`src/rtl/cic_interpolator.sv`:
```
// Purpose: 3-stage CIC interpolator, signed WIDTH-bit samples upsampled by 2^LOG2_RATIO, unity DC gain.
// Latency: a sample taken in slot cycle T first reaches d_out at T+5; one output sample every cycle.
// Backpressure: in_ready is high only in the slot cycle (cnt==0); a missed slot reuses the last sample and sets underrun.
// Optional rounding before the final shift is enabled by defining CIC_ROUND_EN (default: truncating shift).
module cic_interpolator #(
    parameter int LOG2_RATIO = 3,
    parameter int WIDTH      = 8
) (
    input  logic                    osc_clk,
    input  logic                    reset,
    input  logic signed [WIDTH-1:0] in_data,
    input  logic                    in_valid,
    output logic                    in_ready,
    output logic signed [WIDTH-1:0] d_out,
    output logic                    d_clk,
    output logic                    underrun,
    input  logic                    underrun_clr
);

    localparam int ACC   = WIDTH + 3 * LOG2_RATIO;
    localparam int SHIFT = 2 * LOG2_RATIO;

    // Output clip limits carried at ACC+1 bits so the comparison is sign-correct.
    localparam logic signed [ACC:0] OUT_MAX = (ACC + 1)'((2 ** (WIDTH - 1)) - 1);
    localparam logic signed [ACC:0] OUT_MIN = ~OUT_MAX;
`ifdef CIC_ROUND_EN
    localparam logic signed [ACC:0] ROUND   = (ACC + 1)'(1 << (SHIFT - 1));
`endif

    logic [LOG2_RATIO-1:0]   cnt_q, cnt_d;
    logic                    slot;
    logic signed [WIDTH-1:0] last_q, samp;
    logic signed [ACC-1:0]   x, c1, c2, c3;
    logic signed [ACC-1:0]   x_z_q, c1_z_q, c2_z_q, comb_out_q;
    logic                    slot_dly_q;
    logic signed [ACC-1:0]   up;
    logic signed [ACC-1:0]   i1_q, i2_q, i3_q;
    logic signed [ACC:0]     biased, shifted;
    logic signed [WIDTH-1:0] sat_d, d_out_q;
    logic                    underrun_q, underrun_d;

    // Slot selection, comb arithmetic and zero-stuffing at the slot rate.
    always_comb begin
        cnt_d = cnt_q + LOG2_RATIO'(1);
        slot  = (cnt_q == '0);
        samp  = in_valid ? in_data : last_q;
        x     = {{(ACC - WIDTH){samp[WIDTH-1]}}, samp};
        c1    = x - x_z_q;
        c2    = c1 - c1_z_q;
        c3    = c2 - c2_z_q;
        up    = slot_dly_q ? comb_out_q : '0;
    end

    // Sticky underrun: a missed slot wins over a clear in the same cycle.
    always_comb begin
        underrun_d = underrun_q;
        if (slot && !in_valid) begin
            underrun_d = 1'b1;
        end else if (underrun_clr) begin
            underrun_d = 1'b0;
        end
    end

    // Final scaling by R^2 (optionally rounded) and clip to the output range.
    always_comb begin
`ifdef CIC_ROUND_EN
        biased = {i3_q[ACC-1], i3_q} + ROUND;
`else
        biased = {i3_q[ACC-1], i3_q};
`endif
        shifted = biased >>> SHIFT;
        sat_d   = shifted[WIDTH-1:0];
        if (shifted > OUT_MAX) begin
            sat_d = OUT_MAX[WIDTH-1:0];
        end else if (shifted < OUT_MIN) begin
            sat_d = OUT_MIN[WIDTH-1:0];
        end
    end

    // Phase counter, slot-rate comb delays, sample hold and underrun flag.
    always_ff @(posedge osc_clk) begin
        if (reset) begin
            cnt_q      <= '0;
            last_q     <= '0;
            x_z_q      <= '0;
            c1_z_q     <= '0;
            c2_z_q     <= '0;
            comb_out_q <= '0;
            slot_dly_q <= 1'b0;
            underrun_q <= 1'b0;
        end else begin
            cnt_q      <= cnt_d;
            slot_dly_q <= slot;
            underrun_q <= underrun_d;
            if (slot) begin
                last_q     <= samp;
                x_z_q      <= x;
                c1_z_q     <= c1;
                c2_z_q     <= c2;
                comb_out_q <= c3;
            end
        end
    end

    // High-rate integrator cascade and registered output; wrap-around is intended.
    always_ff @(posedge osc_clk) begin
        if (reset) begin
            i1_q    <= '0;
            i2_q    <= '0;
            i3_q    <= '0;
            d_out_q <= '0;
        end else begin
            i1_q    <= i1_q + up;
            i2_q    <= i2_q + i1_q;
            i3_q    <= i3_q + i2_q;
            d_out_q <= sat_d;
        end
    end

    assign in_ready = slot;
    assign d_clk    = slot_dly_q;
    assign d_out    = d_out_q;
    assign underrun = underrun_q;

endmodule

```
`config.mk`:
```
export PLATFORM = asap7
export DESIGN_NAME = cic_interpolator
export DESIGN_NICKNAME = d
export VERILOG_FILES = /design/src/rtl/cic_interpolator.sv
export SDC_FILE = /design/constraint.sdc
export NUM_CORES = 1
export LEC_CHECK = 0
export ABC_AREA = 1
export ABC_CLOCK_PERIOD_IN_PS = 1450
export BUFFER_PORTS_ARGS = -buffer_cell BUFx2_ASAP7_75t_R
export CORE_ASPECT_RATIO = 1.4
export CORE_UTILIZATION = 50
export CORNER = TC
export DETAILED_ROUTE_END_ITERATION = 6
export GPL_ROUTABILITY_DRIVEN = 0
export PLACE_DENSITY = 0.78
export SLEW_MARGIN = 5
export SYNTH_ARGS = -nofsm -noshare
export SYNTH_HDL_FRONTEND = slang
export SYNTH_SLANG_ARGS = --single-unit
export TNS_END_PERCENT = 100
```
`constraint.sdc`:
```
# times in ps, capacitances in fF
create_clock -name osc_clk -period 1450 [get_ports osc_clk]
set_input_delay 145 -clock osc_clk [delete_from_list [all_inputs] [get_ports osc_clk]]
set_output_delay 145 -clock osc_clk [all_outputs]
set_load 5 [all_outputs]
```
`asap7_excerpts/config.mk`:
```
# From asap7/config.mk (excerpt)
# A value set with ?= is a default, which the design's own settings replace.
export DONT_USE_CELLS          = *x1p*_ASAP7* *xp*_ASAP7*
export DONT_USE_CELLS          += SDF* ICG*
export MIN_ROUTING_LAYER       ?= M2
export MIN_CLK_ROUTING_LAYER   ?= M4
export MAX_ROUTING_LAYER       ?= M7
```
`asap7_excerpts/tech.lef`:
```
# From asap7/lef/asap7_tech_1x_201209.lef (excerpt)
LAYER M1
  TYPE ROUTING ;
  DIRECTION VERTICAL ;
  PITCH 0.036 ;
  WIDTH 0.018 ;
END M1
LAYER M2
  TYPE ROUTING ;
  DIRECTION HORIZONTAL ;
  WIDTH 0.018 ;
  PITCH 0.045 0.036 ;
END M2
LAYER M3
  TYPE ROUTING ;
  DIRECTION VERTICAL ;
  PITCH 0.036 ;
  WIDTH 0.018 ;
END M3
LAYER M4
  TYPE ROUTING ;
  DIRECTION HORIZONTAL ;
  PITCH 0.048 ;
  WIDTH 0.024 ;
END M4
LAYER M5
  TYPE ROUTING ;
  DIRECTION VERTICAL ;
  PITCH 0.048 ;
  WIDTH 0.024 ;
END M5
LAYER M6
  TYPE ROUTING ;
  DIRECTION HORIZONTAL ;
  PITCH 0.064 ;
  WIDTH 0.032 ;
END M6
LAYER M7
  TYPE ROUTING ;
  DIRECTION VERTICAL ;
  PITCH 0.064 ;
  WIDTH 0.032 ;
  TYPE ROUTING ;
  DIRECTION VERTICAL ;
END M7
# From asap7/lef/asap7sc7p5t_28_R_1x_220121a.lef (excerpt)
SITE asap7sc7p5t
  CLASS CORE ;
  SIZE 0.054 BY 0.270 ;
END asap7sc7p5t
```
`asap7_excerpts/setRC.tcl`:
```
# From asap7/setRC.tcl (excerpt)
# Resistance in kohm and capacitance in fF, per um of wire. Final timing uses extracted values instead.
set_layer_rc -layer M2 -resistance 4.62311E-02 -capacitance 1.84542E-01
set_layer_rc -layer M3 -resistance 3.63251E-02 -capacitance 1.53955E-01
set_layer_rc -layer M4 -resistance 2.03083E-02 -capacitance 1.89434E-01
set_layer_rc -layer M5 -resistance 1.93005E-02 -capacitance 1.71593E-01
set_layer_rc -layer M6 -resistance 1.18619E-02 -capacitance 1.76146E-01
set_layer_rc -layer M7 -resistance 1.25311E-02 -capacitance 1.47030E-01
set_wire_rc -signal -resistance 3.23151E-02 -capacitance 1.73323E-01
set_wire_rc -clock -resistance 5.13971E-02 -capacitance 1.44549E-01
```
`asap7_excerpts/cells.lib`:
```
/* An excerpt, not the whole library; the values are those that the flow read. It holds, for a
   selection of cell families, the type with the most total area after synthesis (run 1). Some cells
   of the worst setup path after layout (run 1) are included. Some of that path's arcs have their
   delay table, in full. Where several tables fit an arc's edges, the slowest sets its delay; tables
   that set no delay on this path are left out. All files have the units and conditions of the
   first. Everything else is left out. */
/* asap7/lib/NLDM/asap7sc7p5t_AO_RVT_TT_nldm_211120.lib.gz */
library (asap7sc7p5t_AO_RVT_TT_nldm_211120) {
  delay_model : table_lookup;
  capacitive_load_unit (1,ff);
  leakage_power_unit : "1pW";
  time_unit : "1ps";
  voltage_unit : "1V";
  nom_temperature : 25;
  nom_voltage : 0.7;
  operating_conditions (PVT_0P7V_25C) {
    process : 1;
    temperature : 25;
    voltage : 0.7;
  }
  lu_table_template (delay_template_7x7_x1) {
    variable_1 : input_net_transition;
    variable_2 : total_output_net_capacitance;
  }
  cell (AOI21x1_ASAP7_75t_R) {
    area : 0.11664;
    leakage_power () {
      value : 126.959;
    }
    pin (Y) {
      direction : output;
      function : "(!A1 * !B) + (!A2 * !B)";
      timing () {
        related_pin : "A2";
        timing_sense : negative_unate;
        timing_type : combinational;
        cell_fall (delay_template_7x7_x1) {
          index_1 ("5, 10, 20, 40, 80, 160, 320");
          index_2 ("0.36, 0.72, 1.44, 2.88, 5.76, 11.52, 23.04");
          values ( \
            "6.73673, 7.811, 9.91174, 14.0489, 22.2616, 38.611, 71.2848", \
            "7.90629, 9.02455, 11.1392, 15.2868, 23.5011, 39.8788, 72.515", \
            "9.68339, 10.9649, 13.3614, 17.7008, 25.9404, 42.3269, 74.9015", \
            "12.2613, 13.8808, 16.7794, 21.8327, 30.7354, 47.1422, 79.8268", \
            "15.6422, 17.7701, 21.5903, 27.9274, 38.5339, 56.5924, 89.5696", \
            "19.6547, 22.5813, 27.8031, 36.315, 50.07, 71.9554, 108.557", \
            "24.397, 28.3656, 35.4219, 46.8271, 65.4933, 93.9671, 138.275" \
          );
        }
      }
    }
    pin (A1) {
      direction : input;
      capacitance : 1.11252;
    }
    pin (A2) {
      direction : input;
      capacitance : 0.963289;
    }
    pin (B) {
      direction : input;
      capacitance : 1.13437;
    }
  }
}
/* asap7/lib/NLDM/asap7sc7p5t_INVBUF_RVT_TT_nldm_220122.lib.gz */
library (asap7sc7p5t_INVBUF_RVT_TT_nldm_211120) {
  cell (INVx1_ASAP7_75t_R) {
    area : 0.04374;
    leakage_power () {
      value : 51.1588;
    }
    pin (Y) {
      direction : output;
      function : "!A";
    }
    pin (A) {
      direction : input;
      capacitance : 0.619928;
    }
  }
}
/* asap7/lib/NLDM/asap7sc7p5t_OA_RVT_TT_nldm_211120.lib.gz */
library (asap7sc7p5t_OA_RVT_TT_nldm_211120) {
  cell (OA21x2_ASAP7_75t_R) {
    area : 0.10206;
    leakage_power () {
      value : 177.822;
    }
    pin (Y) {
      direction : output;
      function : "(A1 * B) + (A2 * B)";
    }
    pin (A1) {
      direction : input;
      capacitance : 0.554684;
    }
    pin (A2) {
      direction : input;
      capacitance : 0.584891;
    }
    pin (B) {
      direction : input;
      capacitance : 0.572654;
    }
  }
}
/* asap7/lib/NLDM/asap7sc7p5t_SEQ_RVT_TT_nldm_220123.lib */
library (asap7sc7p5t_SEQ_RVT_TT_nldm_220123) {
  cell (DFFHQNx1_ASAP7_75t_R) {
    area : 0.2916;
    leakage_power () {
      value : 229.737;
    }
    pin (QN) {
      direction : output;
      function : "IQN";
    }
    pin (CLK) {
      direction : input;
      capacitance : 0.474736;
    }
    pin (D) {
      direction : input;
      capacitance : 0.558822;
    }
    ff (IQN,IQNN) {
      clocked_on : "CLK";
      next_state : "!D";
    }
  }
}
/* asap7/lib/NLDM/asap7sc7p5t_SIMPLE_RVT_TT_nldm_211120.lib.gz */
library (asap7sc7p5t_SIMPLE_RVT_TT_nldm_211120) {
  lu_table_template (delay_template_7x7_x1) {
    variable_1 : input_net_transition;
    variable_2 : total_output_net_capacitance;
  }
  cell (FAx1_ASAP7_75t_R) {
    area : 0.20412;
    pin (CON) {
      direction : output;
      function : "(!A * !B) + (!A * !CI) + (!B * !CI)";
      timing () {
        related_pin : "A";
        timing_sense : negative_unate;
        timing_type : combinational;
        when : "(B * !CI)";
        cell_rise (delay_template_7x7_x1) {
          index_1 ("5, 10, 20, 40, 80, 160, 320");
          index_2 ("0.72, 1.44, 2.88, 5.76, 11.52, 23.04, 46.08");
          values ( \
            "19.4293, 25.1288, 36.4655, 59.0284, 104.088, 194.151, 374.189", \
            "21.0477, 26.8016, 38.1244, 60.7281, 105.803, 195.86, 375.887", \
            "23.9436, 29.6903, 41.0582, 63.6835, 108.712, 198.79, 378.818", \
            "29.1153, 35.0914, 46.5197, 69.115, 114.216, 204.349, 384.382", \
            "36.5732, 43.8283, 56.6794, 79.5396, 124.83, 215.014, 395.104", \
            "46.9623, 56.0466, 71.9696, 99.0218, 146.441, 236.38, 416.66", \
            "61.0116, 73.0329, 93.7554, 127.577, 184.178, 279.716, 459.814" \
          );
        }
      }
    }
    pin (SN) {
      direction : output;
      function : "(A * B * !CI) + (A * !B * CI) + (!A * B * CI) + (!A * !B * !CI)";
    }
    pin (A) {
      direction : input;
      capacitance : 1.82696;
    }
    pin (B) {
      direction : input;
      capacitance : 1.99671;
    }
    pin (CI) {
      direction : input;
      capacitance : 1.49446;
    }
  }
  cell (NOR2x1_ASAP7_75t_R) {
    area : 0.08748;
    leakage_power () {
      value : 82.0628;
    }
    pin (Y) {
      direction : output;
      function : "(!A * !B)";
    }
    pin (A) {
      direction : input;
      capacitance : 1.00136;
    }
    pin (B) {
      direction : input;
      capacitance : 1.01718;
    }
  }
}
```
[The excerpt's cells in the synthesized netlist (run 1)]
Cells by type
  DFFHQNx1: number 102, area of all instances 29.743 um^2
  AOI21x1: number 87, area of all instances 10.148 um^2
  INVx1: number 171, area of all instances 7.480 um^2
  NOR2x1: number 82, area of all instances 7.173 um^2
  OA21x2: number 61, area of all instances 6.226 um^2
  FAx1: number 17, area of all instances 3.470 um^2
  types not in the excerpt (35): number 379, area of all instances 40.941 um^2
  all cells: number 899, area of all instances 105.180 um^2

[Cell delays on the worst setup path of the routed design (run 1)]
Loads are pin plus wire capacitance. Wire resistance can move a delay away from a plain table lookup.
Launch
  path kind: in2reg
  arrival at the input port: 145.0 ps
Arc by arc
  BUFx2: pins A to Y, edge in and out fall to fall, input wire delay 0.0 ps, input transition 0.1 ps, output load 17.69 fF, arc delay 43.6 ps
  INVx11: pins A to Y, edge in and out fall to rise, input wire delay 1.1 ps, input transition 68.6 ps, output load 18.62 fF, arc delay 26.6 ps
  NOR2x1: pins B to Y, edge in and out rise to fall, input wire delay 3.7 ps, input transition 37.7 ps, output load 0.64 fF, arc delay 14.4 ps
  AO21x1: pins B to Y, edge in and out fall to fall, input wire delay 0.0 ps, input transition 14.0 ps, output load 2.79 fF, arc delay 30.9 ps
  FAx1: pins B to CON, edge in and out fall to rise, input wire delay 0.3 ps, input transition 24.4 ps, output load 3.98 fF, arc delay 52.3 ps
  INVx1: pins A to Y, edge in and out rise to fall, input wire delay 0.2 ps, input transition 87.9 ps, output load 2.71 fF, arc delay 33.1 ps
  FAx1: pins CI to SN, edge in and out fall to fall, input wire delay 0.2 ps, input transition 38.4 ps, output load 2.44 fF, arc delay 79.2 ps
  FAx1: pins A to CON, edge in and out fall to rise, input wire delay 0.2 ps, input transition 75.4 ps, output load 1.80 fF, arc delay 45.9 ps
  INVx1: pins A to Y, edge in and out rise to fall, input wire delay 0.1 ps, input transition 58.9 ps, output load 2.03 fF, arc delay 23.8 ps
  FAx1: pins B to CON, edge in and out fall to rise, input wire delay 0.1 ps, input transition 27.7 ps, output load 3.27 fF, arc delay 47.9 ps
  FAx1: pins CON to SN, edge in and out rise to fall, input wire delay 0.0 ps, input transition 76.3 ps, output load 2.75 fF, arc delay 39.1 ps
  XOR2x2: pins B to Y, edge in and out fall to fall, input wire delay 0.2 ps, input transition 84.2 ps, output load 1.65 fF, arc delay 44.0 ps
  OA21x2: pins A1 to Y, edge in and out fall to fall, input wire delay 0.1 ps, input transition 14.2 ps, output load 0.61 fF, arc delay 24.2 ps
  AO21x1: pins B to Y, edge in and out fall to fall, input wire delay 0.0 ps, input transition 9.6 ps, output load 1.17 fF, arc delay 23.8 ps
  NAND2x1: pins B to Y, edge in and out fall to rise, input wire delay 0.1 ps, input transition 13.2 ps, output load 2.23 fF, arc delay 17.4 ps
  AOI21x1: pins A2 to Y, edge in and out rise to fall, input wire delay 0.2 ps, input transition 26.9 ps, output load 1.31 fF, arc delay 14.0 ps
  AOI21x1: pins A2 to Y, edge in and out fall to rise, input wire delay 0.2 ps, input transition 16.1 ps, output load 2.69 fF, arc delay 20.9 ps
  NAND2x1: pins B to Y, edge in and out rise to fall, input wire delay 0.3 ps, input transition 33.1 ps, output load 1.24 fF, arc delay 14.5 ps
  AOI22x1: pins A1 to Y, edge in and out fall to rise, input wire delay 0.1 ps, input transition 16.8 ps, output load 1.55 fF, arc delay 18.9 ps
  FAx1: pins CI to SN, edge in and out rise to fall, input wire delay 0.1 ps, input transition 25.4 ps, output load 0.65 fF, arc delay 41.3 ps
  AO21x1: pins A2 to Y, edge in and out fall to fall, input wire delay 0.1 ps, input transition 29.4 ps, output load 1.17 fF, arc delay 27.6 ps
  AOI21x1: pins B to Y, edge in and out fall to rise, input wire delay 0.0 ps, input transition 14.6 ps, output load 0.63 fF, arc delay 12.8 ps
At the end point
  data arrival time: 848.9 ps
  required time: 1502.6 ps
  slack: 653.8 ps

==> qor.txt, run 1 <==
WL M3 = 805 um
RSZ-0062 raised after global routing = no
Worst hold path type = flip-flop to flip-flop
Critical-path cell list = BUFx2 -> INVx11 -> NOR2x1 -> AO21x1 -> FAx1 -> INVx1 -> FAx1 -> FAx1 -> INVx1 -> FAx1 -> XOR2x2 -> OA21x2 -> AO21x1 -> NAND2x1 -> AOI21x1 -> AOI21x1 -> NAND2x1 -> AOI22x1 -> FAx1 -> AO21x1 -> AOI21x1
Max_slew headroom = 0.445
Worst-Margin Slew = 178 ps
CTS Buffer Depth = 2
M4 WL = 59 um
Critical path's slowest cell = FAx1
Vias/cell = 6.26
Final setup vio count = 0
Crit share post-route = 0.549
Clk sinks = 102
DP HPWL = 1.11 mm
Commonest cells after routing, fill and taps aside = 171 x INVx1, 102 x DFFHQNx1, 87 x AOI21x1
CP arrival = 849 ps
#FFs+latches synth = 102
Drt total wl = 1.43 mm
Max FO, Critical Path = 18
WL/cell = 1.38 um
Lkg Pwr = 0.0942 uW
Die H = 19.2 um
Power Density = 2990 nW/um^2
Largest net degree at the start of global routing = 42
Largest delay share family, worst path = adder cells
Sequential share of the synthesized area = 0.283
Vias in the first global route = 6278
Post-route ant nets = 0
Fin. Hold Viols = 0
Initial core utilization = 0.507
Post-Syn Nets = 928
CTS tree = built
Status = finished, final reports clean
Yosys warns = 1
Worst-Skew Late Latency = 69 ps
# rows = 63
Maxcap violations = 0
Root Buffer = BUFx4
First-pass GRT wire length = 2.53 mm
Most common cell after layout, fill and taps aside = INVx1
Worst path bufs/invs = 4
Die area = 273 um^2
Distinct cells, synth = 41
Post-CTS Setup Bufs = 0
Core Region = 208 um^2
Hold WS = 52.5 ps
Cell mode on critical path = FAx1
H-tree depth = 3
Kind of critical path = primary input to flip-flop
Syn Std Cell Area = 105 um^2
R2R setup slack = 748 ps
Worst Setup End Kind = flip-flop
Final critical-path required period = 796 ps
# port buffers = 22
Synth-to-layout area growth = 5.59%
DRT M2 WL = 543 um
Clock transition at path regs = 31 ps
Setup TNS = 0 ps
Req. time, crit path = 1503 ps
Iter 0 DRT Violations = 122
Highest clock rate = 1260 MHz
Global Route Usage Sum = 0.0677
GR Overflow Total = 0
Crit start category = primary input
Die Wd = 14.3 um
Avg Synthesized Cell Area = 0.117 um^2
IO Count = 23
Residual DRC = 0
Hold-fix buffers, CTS = 0
Fin. max-slew vios = 0
Worst vdd ir = 0.000980 V
Setup Skew = 5.86 ps
Post-CTS sizing = 0
Antenna diodes = 0
Layout cell share with drive strength beyond 1 = 0.247
CTS buffer count = 9
Via count = 6495
Mapped Cells = 899
Slowest cell delay on critical path = 87 ps
Nets = 935
1st-pass router iterations = 3
[synthesized netlist by cell type (all sizes together)]
cell type	count	area (um^2)
AND2	45	3.99
AND3	34	3.22
AO21	72	6.31
AO22	2	0.262
AO32	1	0.117
AOI21	87	10.1
AOI211	1	0.175
AOI22	1	0.146
BUF	30	2.62
DFFHQN	102	29.7
FA	17	3.47
INV	178	8.08
MAJ	5	0.656
NAND2	50	4.61
NAND3	17	2.86
NOR2	90	8.34
NOR3	7	1.12
OA21	61	6.23
OA211	6	0.700
OAI21	42	4.90
OR2	3	0.262
OR3	7	0.612
XNOR2	9	1.46
XOR2	32	5.15
[where the power goes]
| group | leakage (uW) | switching (uW) | internal [uW] |
|---|---|---|---|
| Combinational | 0.0680 | 83.6 | 68.4 |
| Clock | 0.00339 | 31.4 | 29.9 |
| Sequential | 0.0228 | 12.6 | 106 |
| Total | 0.0942 | 128 | 204 |
[through the flow]
step	util	instance area, um^2	power [uW]	setup slack [ps]	std cells
3_5_place_dp	0.521	108	275	575	1021
3_3_place_gp	0.521	108	274	588	1021
2_1_floorplan	-	105	265	635	899
4_1_cts	0.535	111	334	652	1037
5_1_grt	0.535	111	344	626	1037
6_report	0.535	111	332	654	1037
[worst register-to-register path: cells and delay by family (launching register included)]
| kind | cells | stage delay (ps) |
|---|---|---|
| AOI/OAI and AO/OA | 8 | 179 |
| and+or+nand+nor | 2 | 32 |
| xor gates and xnor gates | 1 | 44 |
| buffers and inverters | 2 | 57 |
| DFF | 1 | 67 |
| adders and majority gates | 5 | 307 |
[worst paths after layout]
kind | startpoint | endpoint | cells past startpoint
setup reg to reg | x_z_q[1] | comb_out_q[9] | 18
hold / removal | c2_z_q[7] | c2_z_q[7] | 1
setup / recovery | in_valid | comb_out_q[9] | 21
hold reg to reg | c2_z_q[7] | c2_z_q[7] | 1
[cell type report]
| class | count | area (um^2) |
|---|---|---|
| multi-input cells | 589 | 64.7 |
| flip-flops and latches | 102 | 29.7 |
| well taps | 126 | 3.67 |
| clock inverters | 4 | 0.875 |
| repair buffers | 26 | 1.95 |
| fillers | 1057 | 96.5 |
| clock buffers | 12 | 2.00 |
| inverters | 178 | 8.08 |
[metal layers]
metal	vias up	track usage	share of wire
M1	2824	-	-
M5	0	0.0147	0.015
M6	0	0	0
M4	17	0.0154	0.041
M2	3515	0.134	0.38
M7	-	0	0
M3	139	0.160	0.56
[flip-flops by register name, indices dropped and copies added (netlist names)]
register	cells
c2_z_q	10
i3_q	17
underrun	1
d_clk	1
x_z_q	8
i1_q	17
cnt_q	3
comb_out_q	11
d_out	8
c1_z_q	9
i2_q	17
[kinds of logic after synthesis]
kind of cell / synth area share
XOR/XNOR: 0.0628
buffers and inverters: 0.102
AND/OR/NAND/NOR: 0.238
flip-flops: 0.283
AO/OA/AOI/OAI: 0.276
adder cells (fa/ha/maj): 0.0392
No activity file was read; power rests on OpenSTA's default activity.
==> run 2: changes to the inputs <==
--- a/config.mk
+++ b/config.mk
@@ -6,14 +6,14 @@
 export NUM_CORES = 1
 export LEC_CHECK = 0
 export ABC_AREA = 1
-export ABC_CLOCK_PERIOD_IN_PS = 1450
+export ABC_CLOCK_PERIOD_IN_PS = 670
 export BUFFER_PORTS_ARGS = -buffer_cell BUFx2_ASAP7_75t_R
 export CORE_ASPECT_RATIO = 1.4
 export CORE_UTILIZATION = 50
 export CORNER = TC
 export DETAILED_ROUTE_END_ITERATION = 6
 export GPL_ROUTABILITY_DRIVEN = 0
-export PLACE_DENSITY = 0.78
+export PLACE_DENSITY = 0.81
 export SLEW_MARGIN = 5
 export SYNTH_ARGS = -nofsm -noshare
 export SYNTH_HDL_FRONTEND = slang
==> constraint.sdc (replaced) <==
# times in ps, capacitances in fF
create_clock -name osc_clk -period 670 [get_ports osc_clk]
set_input_delay 67 -clock osc_clk [delete_from_list [all_inputs] [get_ports osc_clk]]
set_output_delay 67 -clock osc_clk [all_outputs]
set_load 5 [all_outputs]
==> qor.txt, run 2 (same netlist as run 1, synthesis figures left out) <==
Status = finished, final reports clean
Critical-path cell list = INVx1 -> AND2x2 -> FAx1 -> INVx1 -> FAx1 -> BUFx3 -> FAx1 -> MAJx2 -> OAI21x1 -> AO21x1 -> MAJx2 -> FAx1 -> FAx1 -> INVx1 -> OA21x2 -> AOI22x1 -> FAx1 -> AO21x1 -> AOI21x1
Via count = 6565
Dpl ws = -30.5 ps
Layout cell share with drive strength beyond 1 = 0.271
Vias/cell = 6.16
Commonest cells after routing, fill and taps aside = 171 x INVx1, 102 x DFFHQNx1, 87 x AOI21x1
Worst path bufs/invs = 4
IO Count = 23
Worst-Margin Slew = 126 ps
Initial core utilization = 0.507
CTS buffer count = 9
Worst vdd ir = 0.00186 V
Grt M4 use = 0.0140
GRT M2 Usage = 0.129
Worst hold path type = primary input to flip-flop
# rows = 63
Largest delay share family, worst path = adder cells
Root Buffer = BUFx4
RSZ-0062 raised after global routing = no
WL/cell = 1.31 um
Nets = 964
Critical path's slowest cell = FAx1
Cell mode on critical path = FAx1
Most common cell after layout, fill and taps aside = INVx1
Maxcap violations = 0
GR Overflow Total = 0
Die Wd = 14.3 um
Kind of critical path = flip-flop to flip-flop
Highest clock rate = 1570 MHz
Power Density = 6340 nW/um^2
Lkg Pwr = 0.0966 uW
CP arrival = 690 ps
Clk sinks = 102
H-tree depth = 3
Clock transition at path regs = 33 ps
Synth-to-layout area growth = 7.25%
Drt total wl = 1.40 mm
CTS tree = built
Iter 0 DRT Violations = 115
Antenna diodes = 0
Slowest cell delay on critical path = 69 ps
Fin area = 113 um^2
# port buffers = 22
1st-pass router iterations = 4
Fill cells = 1081
Fin. Hold Viols = 0
Busiest grt layer = M3
Final worst setup slack = 32.6 ps
Post-CTS Setup Bufs = 0
Largest net degree at the start of global routing = 37
Setup Skew = 6.80 ps
Worst-Skew Late Latency = 69 ps
Global Route Usage Sum = 0.0671
Post-CTS sizing = 0
Hold-fix buffers, CTS = 0
Post-Place Cells = 1049
First-pass GRT wire length = 2.52 mm
Largest registers = i1_q x17, i2_q x17, i3_q x17
Die area = 273 um^2
Req. time, crit path = 723 ps
Vias in the first global route = 6430
GRT M3 Usage = 0.161
Core Region = 208 um^2
Fin. max-slew vios = 0
Max_slew headroom = 0.605
Hold WS = 21.0 ps
Crit share post-route = 0.951
Tot Pwr = 716 uW
Post-DP Area = 111 um^2
Worst Setup End Kind = flip-flop
Final critical-path required period = 637 ps
Crit start category = flip-flop
Die H = 19.2 um
Post-route ant nets = 0
DP HPWL = 1.12 mm
CTS Buffer Depth = 2
Post-route insts no fill = 1066
Final setup vio count = 0
Max FO, Critical Path = 3
Residual DRC = 0
## run 2: cell types whose count changed in the layout (fill, tap and decap cells not counted), sizes merged
cell,before,now
BUF,38,68
CKINVDC,2,1
## run 2: routing by layer
| metal | share of wire | wire length (um) |
|---|---|---|
| M2 | 0.37 | 512 |
| M3 | 0.57 | 799 |
| M4 | 0.042 | 58 |
| M5 | 0.019 | 26 |
| M6 | 0 | 0 |
| M7 | 0 | 0 |
## run 2: path summary, 6_finish.rpt
kind	from	end	slack, ps	cells after the start
worst max register to register	x_z_q[0]	comb_out_q[9]	33	19
worst max-delay path	x_z_q[0]	comb_out_q[9]	33	19
worst min register to register	comb_out_q[9]	comb_out_q[9]	52	1
worst min-delay path	underrun_clr	underrun	21	3
## run 2: worst register-to-register path, delay by kind of cell (launching register included)
kind	cells	stage delay [ps]
buffers and inverters	4	88
AND/OR/NAND/NOR	1	26
AO/OA/AOI/OAI	6	125
adder cells (fa/ha/maj)	8	319
flip-flops	1	63
## run 2: area by class of cell
type                    instances  area, um^2  area share
clock buffers                  13        1.47      0.0131
clock inverters                 3       0.496     0.00439
inverters                     178        8.08      0.0716
multi-input cells             589        64.8       0.574
flip-flops and latches        102        29.7       0.264
well taps                     126        3.67      0.0326
repair buffers                 55        4.55      0.0403
## run 2: per-stage QoR
step,setup TNS (ps),utilization
floorplan,-81.0,-
global placement,-24.5,0.534
detailed placement,-30.5,0.534
CTS,0,0.543
global route,0,0.543
finish,0,0.543
## run 2: power by group
group / switching [uW] / total (uW) / internal (uW) / leakage, uW
Combinational: 186 / 354 / 168 / 0.0716
Sequential: 27.1 / 257 / 230 / 0.0228
Clock: 62.0 / 104 / 42.4 / 0.00217
Total: 275 / 716 / 441 / 0.0966
==> run 3: changes to the inputs <==
--- a/config.mk
+++ b/config.mk
@@ -5,15 +5,15 @@
 export SDC_FILE = /design/constraint.sdc
 export NUM_CORES = 1
 export LEC_CHECK = 0
-export ABC_AREA = 1
-export ABC_CLOCK_PERIOD_IN_PS = 670
+export ABC_CLOCK_PERIOD_IN_PS = 750
 export BUFFER_PORTS_ARGS = -buffer_cell BUFx2_ASAP7_75t_R
 export CORE_ASPECT_RATIO = 1.4
+export CORE_MARGIN = 1
 export CORE_UTILIZATION = 50
 export CORNER = TC
 export DETAILED_ROUTE_END_ITERATION = 6
 export GPL_ROUTABILITY_DRIVEN = 0
-export PLACE_DENSITY = 0.81
+export PLACE_DENSITY = 0.79
 export SLEW_MARGIN = 5
 export SYNTH_ARGS = -nofsm -noshare
 export SYNTH_HDL_FRONTEND = slang
==> constraint.sdc (replaced) <==
# times in ps, capacitances in fF
create_clock -name osc_clk -period 750 [get_ports osc_clk]
set_input_delay 75 -clock osc_clk [delete_from_list [all_inputs] [get_ports osc_clk]]
set_output_delay 75 -clock osc_clk [all_outputs]
set_load 5 [all_outputs]
==> qor.txt, run 3 <==
Dpl ws = 30.9 ps
Fin util = 0.526
WL/cell = 1.63 um
Core Region = 201 um^2
Count leader, synth = DFFHQNx1
Vias in the first global route = 5796
Mapped Cells = 746
Clk sinks = 102
Hold-fix buffers, CTS = 0
Sequential share of the synthesized area = 0.292
Drt total wl = 1.40 mm
Status = finished, final reports clean
Largest net degree at the start of global routing = 57
Power Density = 6160 nW/um^2
Hold Startpoint = underrun_clr
Post-route ant nets = 0
Crit share post-route = 0.908
CTS Buffer Depth = 2
Commonest cells after routing, fill and taps aside = 102 x DFFHQNx1, 61 x XNOR2x2, 59 x AND2x2
Die Wd = 14.1 um
Final worst setup slack = 69.1 ps
Synth-to-layout area growth = 3.73%
Die H = 18.9 um
# rows = 62
Post-Syn Nets = 775
Crit start category = flip-flop
Vias/cell = 6.95
Post-CTS Setup Bufs = 0
H-tree depth = 3
Worst-Skew Late Latency = 70 ps
Max FO, Critical Path = 4
Residual DRC = 0
RR Startpoint = x_z_q[1]
Highest clock rate = 1470 MHz
Worst-Margin Slew = 197 ps
Nets = 761
RSZ-0062 raised after global routing = no
Most common cell after layout, fill and taps aside = DFFHQNx1
Initial core utilization = 0.507
Worst vdd ir = 0.00203 V
Iter 0 DRT Violations = 123
Setup TNS = 0 ps
Distinct cells, synth = 48
Worst Setup End Kind = flip-flop
#FFs+latches synth = 102
Fin. max-slew vios = 0
CTS tree = built
Req. time, crit path = 805 ps
Final setup vio count = 0
GRT M3 Usage = 0.154
Top-area cell type share of the netlist area = 0.292
GR Overflow Total = 0
Tot Pwr = 650 uW
Die area = 265 um^2
Post-CTS sizing = 0
Worst hold path type = primary input to flip-flop
Clock transition at path regs = 34 ps
GRT M2 Usage = 0.133
Adder and majority gate portion of the synthesized area = 0.0857
DP HPWL = 1.01 mm
Area leader, netlist = DFFHQNx1
Simple-gate share of the synthesized area = 0.194
XOR/XNOR share of the synthesized area = 0.164
Root Buffer = BUFx4
Fin. Hold Viols = 0
Worst Setup SP = x_z_q[1]
Global Route Usage Sum = 0.0669
1st-pass router iterations = 4
Busiest grt layer = M3
Kind of critical path = flip-flop to flip-flop
Via count = 5980
Synth Flop Type = DFFHQNx1
Largest registers = i1_q x17, i2_q x17, i3_q x17
R2R setup slack = 69 ps
Setup Skew = 6.00 ps
Avg Synthesized Cell Area = 0.136 um^2
Syn Std Cell Area = 102 um^2
Maxcap violations = 0
First-pass GRT wire length = 2.42 mm
Max_slew headroom = 0.383
Final critical-path required period = 681 ps
Grt M4 use = 0.0164
Yosys warns = 1
Lkg Pwr = 0.0936 uW
Area fraction in compound gates after synthesis = 0.200
IO Count = 23
CTS buffer count = 9
Largest family of logic cells by synthesized area = compound AO/OA/AOI/OAI gates
Layout cell share with drive strength beyond 1 = 0.487
Post-synth top cells = 102 x DFFHQNx1, 61 x XNOR2x2, 59 x AND2x2
Antenna diodes = 0
Share of flip-flops with an asynchronous set or reset = 0
# port buffers = 22
Top cells by area, synth = DFFHQNx1 29%, XNOR2x2 9.6%, MAJx2 5.2%
CP arrival = 736 ps
-- run 3: changes by cell type in the layout (fill, tap and decap cells not counted), moves of 18 or more --
cell     before  now
XNOR2x2       8   61
OR2x2         3   26
MAJx2         5   40
AO21x1       71   23
NOR2x1       81   22
OAI21x1      42    8
BUFx3        32    5
OA211x2       6   45
OA21x2       61   22
AND3x1       31   12
AOI21x1      87   16
INVx1       171   51
OR3x1         7   25
-- run 3: metrics by stage --
step | hold slack [ps] | instance area [um^2] | std cells
after floorplan | 58.7 | 102 | 746
after global placement | 62.1 | 103 | 845
after detailed placement | 63.2 | 103 | 845
after CTS | 23.2 | 106 | 861
after global routing | 19.3 | 106 | 861
final | 24.8 | 106 | 861
-- run 3: final cells by class --
| cell class | instances | area, um^2 |
|---|---|---|
| clock buffers | 10 | 0.991 |
| clock inverters | 6 | 1.34 |
| inverters | 53 | 2.39 |
| multi-input cells | 539 | 65.4 |
| fillers | 1001 | 95.2 |
| flip-flops and latches | 102 | 29.7 |
| well taps | 124 | 3.62 |
| repair buffers | 27 | 2.04 |
-- run 3: where the power goes --
part	switching (uW)	leakage [uW]	internal, uW
registers	47.5	0.0228	214
logic	126	0.0687	169
clock network	63.6	0.00213	29.7
total	237	0.0936	413
-- run 3: final timing paths --
path | end | depth (start not counted)
worst max register to register | comb_out_q[9] | 19
worst min register to register | d_out[7] | 1
worst max-delay path | comb_out_q[9] | 19
worst min-delay path | underrun | 3
-- run 3: critical path, stage by stage, from the launching register on --
cell	delay, ps
DFFHQNx1	62
OA21x2	33
FAx1	29
INVx1	19
FAx1	48
OA21x2	35
OAI22x1	18
AOI21x1	21
AO21x1	22
OA21x2	21
AO21x1	15
AND3x1	29
FAx1	53
INVx1	22
FAx1	33
FAx1	82
MAJx2	45
FAx1	39
INVx1	12
OA211x2	26
-- run 3: routing by layer --
layer	wire length (um)	vias up
M7	0	-
M6	0	0
M5	27	2
M4	60	29
M3	799	143
M2	514	3336
M1	-	2470
-- run 3: kinds of logic after synthesis --
| logic type | count (synthesis) |
|---|---|
| and+or+nand+nor | 216 |
| xor gates and xnor gates | 103 |
| AOI/OAI and AO/OA | 163 |
| buffers and inverters | 105 |
| DFF | 102 |
| adders and majority gates | 57 |
